[config.mk]
export PLATFORM = ihp-sg13g2
export DESIGN_NAME = cmd_initiator
export DESIGN_NICKNAME = d
export VERILOG_FILES = /design/src/rtl/cmd_initiator.sv
export SDC_FILE = /design/constraint.sdc
export NUM_CORES = 1
export LEC_CHECK = 0
export BUFFER_PORTS_ARGS = -buffer_cell sg13g2_buf_4
export CORE_MARGIN = 25
export CORE_UTILIZATION = 35
export CTS_CLUSTER_SIZE = 7
export DETAILED_ROUTE_END_ITERATION = 8
export PLACE_DENSITY_LB_ADDON = 0.25
export SLEW_MARGIN = 0
export SYNTH_ARGS = -nofsm -noshare
export SYNTH_HDL_FRONTEND = slang
export SYNTH_SLANG_ARGS = --single-unit
[constraint.sdc]
create_clock -name in_clk -period 2.3 [get_ports in_clk]
set_clock_uncertainty 0.05 [all_clocks]
set_input_delay 0 -clock in_clk [delete_from_list [all_inputs] [get_ports in_clk]]
set_output_delay 0 -clock in_clk [all_outputs]
set_load 0.02 [all_outputs]
[src/rtl/cmd_initiator.sv]
// Host-side command initiator: sends {op, data} as one UART 8N1 byte and collects the target's state report.
// Define CMD_INIT_RETRY_EN to resend a setup/query byte once after its first response timeout.
module cmd_initiator #(
    parameter int CLK_HZ      = 50000000,
    parameter int BAUD        = 115200,
    parameter int TIMEOUT_CYC = 1000000
) (
    input  logic       in_clk,
    input  logic       in_rst,
    input  logic       in_req_vld,
    output logic       out_req_rdy,
    input  logic [1:0] in_req_op,
    input  logic [5:0] in_req_data,
    output logic       out_txd,
    input  logic       in_rsp_vld,
    input  logic [7:0] in_rsp_byte,
    output logic       out_done,
    output logic [5:0] out_rsp_data,
    output logic       out_rsp_err,
    output logic       out_timeout,
    output logic       out_busy
);
    localparam int DIV    = CLK_HZ / BAUD;
    localparam int BAUD_W = $clog2(DIV);
    localparam int TO_W   = $clog2(TIMEOUT_CYC + 1);

    localparam logic [BAUD_W-1:0] BAUD_LAST  = BAUD_W'(DIV - 1);
    localparam logic [TO_W-1:0]   TO_LAST    = TO_W'(TIMEOUT_CYC - 1);
    localparam logic [1:0]        OP_ILLEGAL = 2'b00;
    localparam logic [1:0]        OP_RESET   = 2'b11;

    typedef enum logic [2:0] {
        IDLE,
        TX_START,
        TX_DATA,
        TX_STOP,
        WAIT_RSP,
        FINISH
    } state_t;

    state_t state_q, state_d;

    logic [1:0]        op_q;
    logic [7:0]        byte_q;
    logic [BAUD_W-1:0] baud_cnt;
    logic [2:0]        bit_idx, bit_d;
    logic [TO_W-1:0]   to_cnt;
    logic              txd_q, txd_d;
    logic [5:0]        rsp_data_q;
    logic              err_q, to_q;
    logic              accept, in_tx, baud_tick, rsp_hit, to_hit;
`ifdef CMD_INIT_RETRY_EN
    logic              retry_q, retry_go;
`endif

    always_comb begin
        state_d   = state_q;
        accept    = 1'b0;
        rsp_hit   = 1'b0;
        to_hit    = 1'b0;
        bit_d     = 3'd0;
        txd_d     = 1'b1;
`ifdef CMD_INIT_RETRY_EN
        retry_go  = 1'b0;
`endif
        in_tx     = (state_q == TX_START) || (state_q == TX_DATA) || (state_q == TX_STOP);
        baud_tick = in_tx && (baud_cnt == BAUD_LAST);

        case (state_q)
            IDLE: begin
                if (in_req_vld) begin
                    accept  = 1'b1;
                    state_d = (in_req_op == OP_ILLEGAL) ? FINISH : TX_START;
                end
            end
            TX_START: if (baud_tick) state_d = TX_DATA;
            TX_DATA:  if (baud_tick && (bit_idx == 3'd7)) state_d = TX_STOP;
            TX_STOP:  if (baud_tick) state_d = (op_q == OP_RESET) ? FINISH : WAIT_RSP;
            WAIT_RSP: begin
                // A response arriving on the terminal count beats the timeout.
                if (in_rsp_vld) begin
                    rsp_hit = 1'b1;
                    state_d = FINISH;
                end else if (to_cnt == TO_LAST) begin
`ifdef CMD_INIT_RETRY_EN
                    if (!retry_q) begin
                        retry_go = 1'b1;
                        state_d  = TX_START;
                    end else begin
                        to_hit  = 1'b1;
                        state_d = FINISH;
                    end
`else
                    to_hit  = 1'b1;
                    state_d = FINISH;
`endif
                end
            end
            FINISH:   state_d = IDLE;
            default:  state_d = IDLE;
        endcase

        if (state_q == TX_DATA) begin
            bit_d = baud_tick ? bit_idx + 3'd1 : bit_idx;
        end

        // The line is registered from the next state so each bit lines up with its state.
        case (state_d)
            TX_START: txd_d = 1'b0;
            TX_DATA:  txd_d = byte_q[bit_d];
            default:  txd_d = 1'b1;
        endcase

        out_req_rdy  = (state_q == IDLE);
        out_busy     = (state_q != IDLE);
        out_done     = (state_q == FINISH);
        out_txd      = txd_q;
        out_rsp_data = rsp_data_q;
        out_rsp_err  = err_q;
        out_timeout  = to_q;
    end

    always_ff @(posedge in_clk or negedge in_rst) begin
        if (!in_rst) begin
            state_q <= IDLE;
        end else begin
            state_q <= state_d;
        end
    end

    always_ff @(posedge in_clk or negedge in_rst) begin
        if (!in_rst) begin
            op_q       <= 2'b00;
            byte_q     <= 8'h00;
            baud_cnt   <= '0;
            bit_idx    <= 3'd0;
            to_cnt     <= '0;
            txd_q      <= 1'b1;
            rsp_data_q <= 6'd0;
            err_q      <= 1'b0;
            to_q       <= 1'b0;
`ifdef CMD_INIT_RETRY_EN
            retry_q    <= 1'b0;
`endif
        end else begin
            txd_q    <= txd_d;
            bit_idx  <= bit_d;
            baud_cnt <= (in_tx && !baud_tick) ? baud_cnt + 1'b1 : '0;
            to_cnt   <= ((state_q == WAIT_RSP) && !in_rsp_vld) ? to_cnt + 1'b1 : '0;

            if (accept) begin
                op_q   <= in_req_op;
                byte_q <= {in_req_op, in_req_data};
                err_q  <= (in_req_op == OP_ILLEGAL);
                to_q   <= 1'b0;
            end
            if (rsp_hit) begin
                rsp_data_q <= in_rsp_byte[5:0];
                err_q      <= |in_rsp_byte[7:6];
            end
            if (to_hit) begin
                to_q <= 1'b1;
            end
`ifdef CMD_INIT_RETRY_EN
            if (accept) begin
                retry_q <= 1'b0;
            end else if (retry_go) begin
                retry_q <= 1'b1;
            end
`endif
        end
    end

endmodule

==> flow_summary.ini, run 1 <==
[clocking]
clk_latency_ps = 240
clk_pin_slew_ps = 50
cts_max_path_buffers = 2
htreeDepth = 3
clock-root-buffer = buf_4
cts_tree = built
cts.sinks = 52
postCtsSetupRepairBufs = 0
cts_made_buffers = 9

[yosys]
ys.flop_type = dfrbpq_1
synthCells = 242
syn_nets = 262
syn_avg_cell_area_um2 = 18.7
yosys_warnings = 1
synthesis.area_um2 = 4530
synth-seq-area-share_pct = 56.2
yosysUniqueCellTypes = 28
ys_ff_latch = 52

[power]
p_leak_nw = 462
ir_worst_vdd_mv = 5.11
p_per_area_nw_per_um2 = 291

[critical_path]
critical_path.startpoint = baud_cnt[0]$_DFF_PN0_
cp_top_family = simple AND/OR/NAND/NOR gates
max_stage_delay_ps = 250
worstPathArrival_ps = 1660
cp-start-kind = flop
reg2reg_slack_ps = 690
r2r_cells = 8
timing.critical_path.cells = nor2b_1, nand4_1, buf_1, or4_1, and3_1, or3_1, a21o_1, o21ai_1
slowest_stage = or4_1
cp_max_fo = 8
path_buf_inv = 1
rr_startpoint = baud_cnt[0]$_DFF_PN0_
end_kind = flop
critPathKind = flop to flop
r2r_end = out_txd$_DFF_PN1_
crit_required_ps = 2350

[run]
maxCapViolCount = 0

[finish]
final_layout_size_suffix_gt1_share_pct = 13.5
layout_commonest_cell = dfrbpq_1
syn2layout_area_growth_pct = 20.9
mostFrequentLayoutCells = dfrbpq_1, buf_4, nor2_1, nand2_1, dlygate4sd3_1
fillers = 743
antennaDiodeCount = 0
finalNetCount = 330

[floorplanning]
core-area_um2 = 12400
ioPinCount = 32
nWellTaps = 0
rows = 29
die_w_um = 164
die-height_um = 164
initial_utilization_pct = 36.5
dieArea_um2 = 26800

[hold_path]
worst_hold_path.num_cells = 4
holdPathEnd = out_timeout$_DFFE_PN0P_
worst_hold_path_type = input pin to flop
min_from = in_req_vld

[detailed_routing]
drtIter0Drc = 52
avgRoutedWirePerCell_um = 23.3
ant_nets = 0
drt-vias-per-instance = 5.79
drc = 0
finalWirelength_mm = 7.28
vias = 1806
firstDrtPassIters = 7

[sta]
holdWs_ps = 27.8
slew_headroom_pct = 87.0
worstMarginPinSlew_ps = 326
drv_fanout = 0
finalSetupViolCount = 0
fin_crit_ps = 1610
max_freq_mhz = 623
hold_viol = 0
finalCritPeriodShare_pct = 69.8
fin_tns_setup_ps = 0
slew_viol_final = 0
rsz0062_at_grt = false

[global_route]
antenna_found_initial = 0
overflow = 0
grt_pass1_vias = 1925
grt_max_degree = 9
grt_pass1_wl_mm = 11.8
track_usage_pct = 3.98

[placed_design]
dp.final_hpwl_mm = 5.69
place.gp.congestion = 0.485
portBuffers = 31

[outcome]
outcome = complete, no violations
==> layer usage <==
metal   GRT usage (%)  vias to the layer above  wire length [um]
Metal1              -                     1004                 -
Metal2           10.2                      792              4300
Metal3           6.19                       10              2930
Metal4              0                        0                46
Metal5              0                        -                 0
==> cells in the mapped netlist, types with 6 or more instances <==
| library cell | number | area (um^2) |
|---|---|---|
| nor2_1 | 36 | 261 |
| nand2b_1 | 6 | 54.4 |
| dfrbpq_1 | 52 | 2550 |
| nand4_1 | 6 | 65.3 |
| xor2_1 | 14 | 203 |
| nand2_1 | 19 | 138 |
| nor3_1 | 6 | 54.4 |
| xnor2_1 | 14 | 203 |
| o21ai_1 | 7 | 63.5 |
| mux2_1 | 15 | 272 |
| inv_1 | 12 | 65.3 |
| nand3_1 | 8 | 72.6 |
==> through the flow <==
| step | utilization, % | setup slack, ps | std cells | power (mW) | instance area, um^2 |
|---|---|---|---|---|---|
| final | 44.1 | 694 | 312 | 1.60 | 5480 |
| after global routing | 44.1 | 553 | 312 | 1.65 | 5480 |
| after CTS | 44.1 | 687 | 312 | 1.61 | 5480 |
| after detailed placement | 40.5 | 708 | 281 | 1.26 | 5030 |
| after global placement | 40.5 | 797 | 281 | 1.26 | 5030 |
| after floorplan | - | 975 | 242 | 1.22 | 4530 |
==> kinds of logic after synthesis <==
| kind of cell | after synthesis | synth area share [%] |
|---|---|---|
| flip-flops | 52 | 56.2 |
| XOR/XNOR | 28 | 8.97 |
| AND/OR/NAND/NOR | 114 | 22.7 |
| buffers and inverters | 17 | 2.40 |
| multiplexers | 15 | 6.00 |
| AO/OA/AOI/OAI | 16 | 3.76 |
==> state kept, by name, indices dropped and copies added, names as in the netlist <==
signal / flops
baud_cnt: 9
bit_idx: 3
byte_q: 6
op_q: 2
out_rsp_data: 6
out_rsp_err: 1
out_timeout: 1
out_txd: 1
state_q: 3
to_cnt: 20
==> worst min-delay path, cell delays in order <==
cell and delay (ps):
buf_4 60, nand2_1 80, nand2_1 80, o21ai_1 40
==> worst max path at each step <==
| stage | endpoint | slack [ps] | depth (start not counted) |
|---|---|---|---|
| after floorplan | out_txd$_DFF_PN1_ | 970 | 8 |
| final | out_txd$_DFF_PN1_ | 690 | 8 |
| after CTS | out_txd$_DFF_PN1_ | 690 | 8 |
| after global placement | out_txd$_DFF_PN1_ | 800 | 8 |
| after detailed placement | out_txd$_DFF_PN1_ | 710 | 8 |
| after global routing | out_txd$_DFF_PN1_ | 550 | 8 |
==> what timing repair did <==
action,4_1_cts,5_1_grt
hold endpoints to repair,21,0
hold buffers,18,0
gates resized for setup,0,0
==> cell type report <==
cell class                      count  area, um^2  area share [%]
Clock inverter                      4        21.8           0.397
Multi-Input combinational cell    173        1880            34.2
Clock buffer                        9         131            2.38
Sequential cell                    52        2550            46.5
Timing Repair Buffer               62         838            15.3
Inverter                           12        65.3            1.19
==> report_power, final <==
| group | total (mW) | internal (mW) | switching [mW] |
|---|---|---|---|
| logic | 0.0510 | 0.0332 | 0.0178 |
| registers | 1.21 | 1.21 | 0 |
| clock network | 0.340 | 0.149 | 0.190 |
Power figures use the tool's default switching activity.
==> run 2, diff against run 1 <==
--- a/config.mk
+++ b/config.mk
@@ -5,6 +5,7 @@
 export SDC_FILE = /design/constraint.sdc
 export NUM_CORES = 1
 export LEC_CHECK = 0
+export ABC_AREA = 1
 export BUFFER_PORTS_ARGS = -buffer_cell sg13g2_buf_4
 export CORE_MARGIN = 25
 export CORE_UTILIZATION = 35
==> constraint.sdc (replaced) <==
create_clock -name in_clk -period 1.41 [get_ports in_clk]
set_clock_uncertainty 0.05 [all_clocks]
set_input_delay 0 -clock in_clk [delete_from_list [all_inputs] [get_ports in_clk]]
set_output_delay 0 -clock in_clk [all_outputs]
set_load 0.02 [all_outputs]
==> flow_summary.ini, run 2 <==
[outcome]
outcome = complete, but fails checks
violations = negative setup slack

[clocking]
cts_max_path_buffers = 2
clk_pin_slew_ps = 50
cts_made_buffers = 9
clk_latency_ps = 240
cts.sinks = 52
htreeDepth = 3
clock-root-buffer = buf_4
cts_tree = built

[yosys]
syn_avg_cell_area_um2 = 16.7
synth.most_common_cell = dfrbpq_1
yosys_warnings = 1
synth_top_cells_by_count = dfrbpq_1, nor2_1, inv_1
synthesis.area_um2 = 4350
synth_top_area_share_pct = 58.6
synthCells = 260
syn_nets = 280
synth-seq-area-share_pct = 58.6
ys_ff_latch = 52
ys.flop_type = dfrbpq_1
yosysUniqueCellTypes = 23
synth_area_leaders = dfrbpq_1, nor2_1, nor3_1
synth_top_cell_by_area = dfrbpq_1

[global_route]
grt_max_degree = 9
grt_pass1_wl_mm = 12.5
grt_pass1_vias = 2080
overflow = 0
track_usage_pct = 4.22
antenna_found_initial = 0

[floorplanning]
ioPinCount = 32
rows = 29
die-height_um = 161
nWellTaps = 0
initial_utilization_pct = 35.8
core-area_um2 = 12200
die_w_um = 161
dieArea_um2 = 26100

[critical_path]
end_kind = flop
cp_top_family = simple AND/OR/NAND/NOR gates
critical_path.startpoint = to_cnt[1]$_DFF_PN0_
timing.critical_path.cells = nand2_2, nor3_2, nand4_1, nor3_2, nand3_1, nor3_2, nand3_1, nor3_2, nand2_2, nand2b_2, nor2b_2
cp-endpoint = to_cnt[19]$_DFF_PN0_
rr_startpoint = to_cnt[1]$_DFF_PN0_
reg2reg_slack_ps = -90
crit_required_ps = 1480
cp-start-kind = flop
r2r_end = to_cnt[19]$_DFF_PN0_
max_stage_delay_ps = 200
worstPathArrival_ps = 1570
path_buf_inv = 0
cpMostUsedCell = nor3_2
crit_cells = 11
slowest_stage = dfrbpq_2
r2r_cells = 11
cp_max_fo = 4
critPathKind = flop to flop

[sta]
fin_ws_ps = -87.8
max_freq_mhz = 668
finalSetupViolCount = 5
rsz0062_at_grt = true
drv_fanout = 0
holdWs_ps = 35.3
slew_viol_final = 0
finalCritPeriodShare_pct = 106
worstMarginPinSlew_ps = 222
hold_viol = 0
slew_headroom_pct = 91.2
fin_crit_ps = 1500

[hold_path]
worst_hold_path_type = input pin to flop

[run]
maxCapViolCount = 0

[power]
p_comb_share_pct = 18.5
p_int_mw = 2.98
p_per_area_nw_per_um2 = 650
p_seq_share_pct = 66.2
p_leak_nw = 430
p_clk_share_pct = 15.2
switching_share_pct = 20.1
ir_worst_vdd_mv = 5.37
p_sw_mw = 0.749

[detailed_routing]
vias = 1962
routed-wl-metal4_um = 83
finalWirelength_mm = 7.71
wl_metal2_mm = 4.51
avgRoutedWirePerCell_um = 20.6
ant_nets = 0
drt-vias-per-instance = 5.25
drc = 0
drtIter0Drc = 80
firstDrtPassIters = 4
wl_metal3_mm = 3.12

[finish]
top_register = to_cnt
largest_reg_flops = 20
top_regs = to_cnt x20, baud_cnt x9
syn2layout_area_growth_pct = 31.9
final_layout_size_suffix_gt1_share_pct = 21.1
fillers = 726
antennaDiodeCount = 0
finalNetCount = 392
stdcell_area_um2 = 5730
final_util_pct = 47.2
mostFrequentLayoutCells = dfrbpq_1, buf_1, nor2_1, buf_4, inv_1

[placed_design]
portBuffers = 31
place.gp.congestion = 0.469
dp.final_hpwl_mm = 5.91
placed_cell_area_um2 = 5120
==> run 2: area by class of cell <==
class                      count  area (um^2)  area share, %
sequential                    52         2550           44.5
multi-input combinational    172         1690           29.4
timing repair buffer         104         1150           20.1
inverter                      33          187           3.26
clock buffer                   9          131           2.28
clock inverter                 4         21.8          0.380
==> run 2: metal layers <==
| layer | vias to the layer above | global-route usage [%] | share of wire [%] |
|---|---|---|---|
| Metal1 | 1116 | - | - |
| Metal2 | 829 | 11.1 | 58 |
| Metal3 | 17 | 6.30 | 40 |
| Metal4 | 0 | 0 | 1.1 |
| Metal5 | - | 0 | 0 |
==> run 2: what timing repair did <==
item,in CTS,in global routing
gates cloned,0,0
hold buffers,18,0
endpoints found under the hold margin,18,0
endpoints found under the setup margin,6,13
pin swaps,7,13
setup buffers,9,5
gates resized for setup,8,20
==> run 2: worst min path at each step <==
stage	start	to	slack, ps	cells past startpoint
floorplan	in_rst	baud_cnt[0]$_DFF_PN0_	50	0
global placement	in_req_data[1]	byte_q[1]$_DFFE_PN0P_	140	2
detailed placement	in_req_data[3]	byte_q[3]$_DFFE_PN0P_	150	2
CTS	in_rsp_vld	to_cnt[16]$_DFF_PN0_	30	5
global route	in_req_vld	out_rsp_err$_DFFE_PN0P_	40	5
finish	in_rsp_vld	to_cnt[15]$_DFF_PN0_	40	4
==> run 2: logic make-up (layout without fill, tap and decap cells) <==
group / after synthesis / count (layout) / share of synthesized area, %
buffers and inverters: 36 / 150 / 4.63
flip-flops: 52 / 52 / 58.6
multiplexers: 12 / 12 / 5.01
AO/OA/AOI/OAI: 11 / 11 / 2.42
AND/OR/NAND/NOR: 149 / 149 / 29.3
==> run 2: power groups by stage <==
stage	Sequential, mW	Clock (mW)	Combinational, mW
after floorplan	2.53	0	0.294
after global placement	2.49	0	0.643
after detailed placement	2.50	0	0.651
after CTS	2.47	0.590	0.688
after global routing	2.49	0.643	0.756
final	2.47	0.567	0.691
==> run 2: stage by stage <==
stage / cells / setup TNS (ps) / total power [mW] / setup slack [ps]
3_5_place_dp: 335 / -417 / 3.15 / -124
5_1_grt: 374 / -1120 / 3.89 / -243
2_1_floorplan: 260 / -580 / 2.82 / -183
6_report: 374 / -189 / 3.72 / -87.8
3_3_place_gp: 335 / -129 / 3.14 / -69.0
4_1_cts: 375 / -407 / 3.75 / -126
==> run 2: worst reg2reg max path, stage by stage (launching register included) <==
cell and delay, ps:
dfrbpq_2 200, nand2_2 60, nor3_2 80, nand4_1 150
nor3_2 110, nand3_1 130, nor3_2 100, nand3_1 160
nor3_2 160, nand2_2 80, nand2b_2 30, nor2b_2 90
==> run 3, diff against run 2 <==
--- a/config.mk
+++ b/config.mk
@@ -7,6 +7,7 @@
 export LEC_CHECK = 0
 export ABC_AREA = 1
 export BUFFER_PORTS_ARGS = -buffer_cell sg13g2_buf_4
+export CORE_ASPECT_RATIO = 0.6
 export CORE_MARGIN = 25
 export CORE_UTILIZATION = 35
 export CTS_CLUSTER_SIZE = 7
==> flow_summary.ini, run 3 (same netlist as run 2, synthesis figures left out) <==
[outcome]
outcome = complete, but fails checks
violations = negative setup slack

[clocking]
clk_latency_ps = 170
cts_tree = built
cts.sinks = 52
cts_max_path_buffers = 2
htreeDepth = 3
clock-root-buffer = buf_8
clk_pin_slew_ps = 30
cts_made_buffers = 9

[detailed_routing]
firstDrtPassIters = 4
drtIter0Drc = 77
routed-wl-metal4_um = 49
wl_metal3_mm = 4.12
finalWirelength_mm = 7.97
drt-vias-per-instance = 5.32
ant_nets = 0
avgRoutedWirePerCell_um = 21.1
topRoutingLayerUsed = Metal4
wl_metal2_mm = 3.80
vias = 2004
drc = 0

[power]
ir_worst_vdd_mv = 7.89
p_seq_share_pct = 62.0
p_per_area_nw_per_um2 = 687
p_int_mw = 3.22
p_leak_nw = 417
p_comb_share_pct = 17.2
p_clk_share_pct = 20.8
p_sw_mw = 0.779
switching_share_pct = 19.4
p_total_mw = 4.00

[critical_path]
slowest_stage = dfrbpq_1
path_buf_inv = 2
cpMostUsedCell = nor3_2
critPathKind = flop to flop
cp_top_family = simple AND/OR/NAND/NOR gates
cp_max_fo = 4
cp-start-kind = flop
worstPathArrival_ps = 1570
timing.critical_path.cells = nand2_2, nor3_2, nand4_1, nor3_2, nand3_1, nor3_2, nand3_1, nor3_2, buf_1, buf_1, nor3_2
reg2reg_slack_ps = -160
end_kind = flop
crit_required_ps = 1410
max_stage_delay_ps = 190

[floorplanning]
rows = 22
nWellTaps = 0
ioPinCount = 32
initial_utilization_pct = 36.5
core-area_um2 = 11900
die_w_um = 194
die-height_um = 136
dieArea_um2 = 26400

[hold_path]
worst_hold_path_type = input pin to flop

[finish]
final_layout_size_suffix_gt1_share_pct = 22.8
register_area_um2 = 2550
fillers = 681
antennaDiodeCount = 0
syn2layout_area_growth_pct = 34.0
final_util_pct = 49.0
finalNetCount = 395
largest_reg_flops = 20
mostFrequentLayoutCells = buf_1, dfrbpq_1, nor2_1, inv_1, buf_4
top_regs = to_cnt x20, baud_cnt x9
stdcell_area_um2 = 5820
layout_commonest_cell = buf_1
multi_input_area_um2 = 1690
top_register = to_cnt

[global_route]
grt_pass1_vias = 2249
grt_pass1_wl_mm = 12.9
overflow = 0
antenna_found_initial = 0
grt_max_degree = 9
track_usage_pct = 4.36

[placed_design]
dp.final_hpwl_mm = 6.04
place_ws_ps = -167
placed_cell_area_um2 = 5180
portBuffers = 31
place.gp.congestion = 0.539

[sta]
fin_crit_ps = 1570
slew_viol_final = 0
hold_viol = 0
finalSetupViolCount = 6
finalCritPeriodShare_pct = 111
slew_headroom_pct = 90.7
max_freq_mhz = 639
worstMarginPinSlew_ps = 233
drv_fanout = 0
holdWs_ps = 25.8
fin_ws_ps = -155
rsz0062_at_grt = true

[run]
maxCapViolCount = 0
## run 3: cell count changes in the layout (fill, tap and decap cells not counted), sizes merged
cell	previous run	this run
buf	95	101
dlygate4sd3	18	15
## run 3: per-stage QoR
stage | TNS (ps) | cells
detailed placement | -739 | 343
global placement | -410 | 343
floorplan | -580 | 260
global route | -1900 | 377
finish | -630 | 377
CTS | -631 | 372
## run 3: power by group through the flow
stage                     clock network (mW)  logic [mW]  registers [mW]
after floorplan                            0       0.294            2.53
after global placement                     0       0.655            2.49
after detailed placement                   0       0.666            2.49
after CTS                              0.860       0.691            2.48
after global routing                   0.921       0.755            2.51
final                                  0.833       0.687            2.48
## run 3: tightest hold or removal path, stage by stage
cell	delay [ps]
buf_4	60
nor2_1	40
a22oi_1	80
## run 3: metal layers
layer	global-route usage [%]	vias to the layer above
Metal1	-	1119
Metal2	9.08	877
Metal3	8.40	8
Metal4	0	0
Metal5	0	-
## run 3: cell type report
class,instances,area share [%]
inverters,33,3.24
clock inverters,4,0.374
repair buffers,107,19.8
multi-input cells,172,29.1
clock buffers,9,3.64
flip-flops and latches,52,43.9
## run 3: repair_timing
item / in CTS / in global routing
hold buffers: 15 / 0
pin swaps: 11 / 9
gates resized for setup: 16 / 17
hold endpoints to repair: 17 / 0
setup endpoints to repair: 7 / 10
setup buffers: 3 / 5
## run 3: worst paths after layout
| path | start | to | depth (start not counted) |
|---|---|---|---|
| setup / recovery | to_cnt[1]$_DFF_PN0_ | to_cnt[17]$_DFF_PN0_ | 11 |
| hold / removal | in_rsp_byte[7] | out_rsp_err$_DFFE_PN0P_ | 3 |
| setup reg to reg | to_cnt[1]$_DFF_PN0_ | to_cnt[17]$_DFF_PN0_ | 11 |
| hold reg to reg | op_q[0]$_DFFE_PN0P_ | op_q[0]$_DFFE_PN0P_ | 2 |
| max in group asynchronous | in_rst | to_cnt[1]$_DFF_PN0_ | 4 |
| min in group asynchronous | in_rst | out_rsp_data[1]$_DFFE_PN0P_ | 2 |
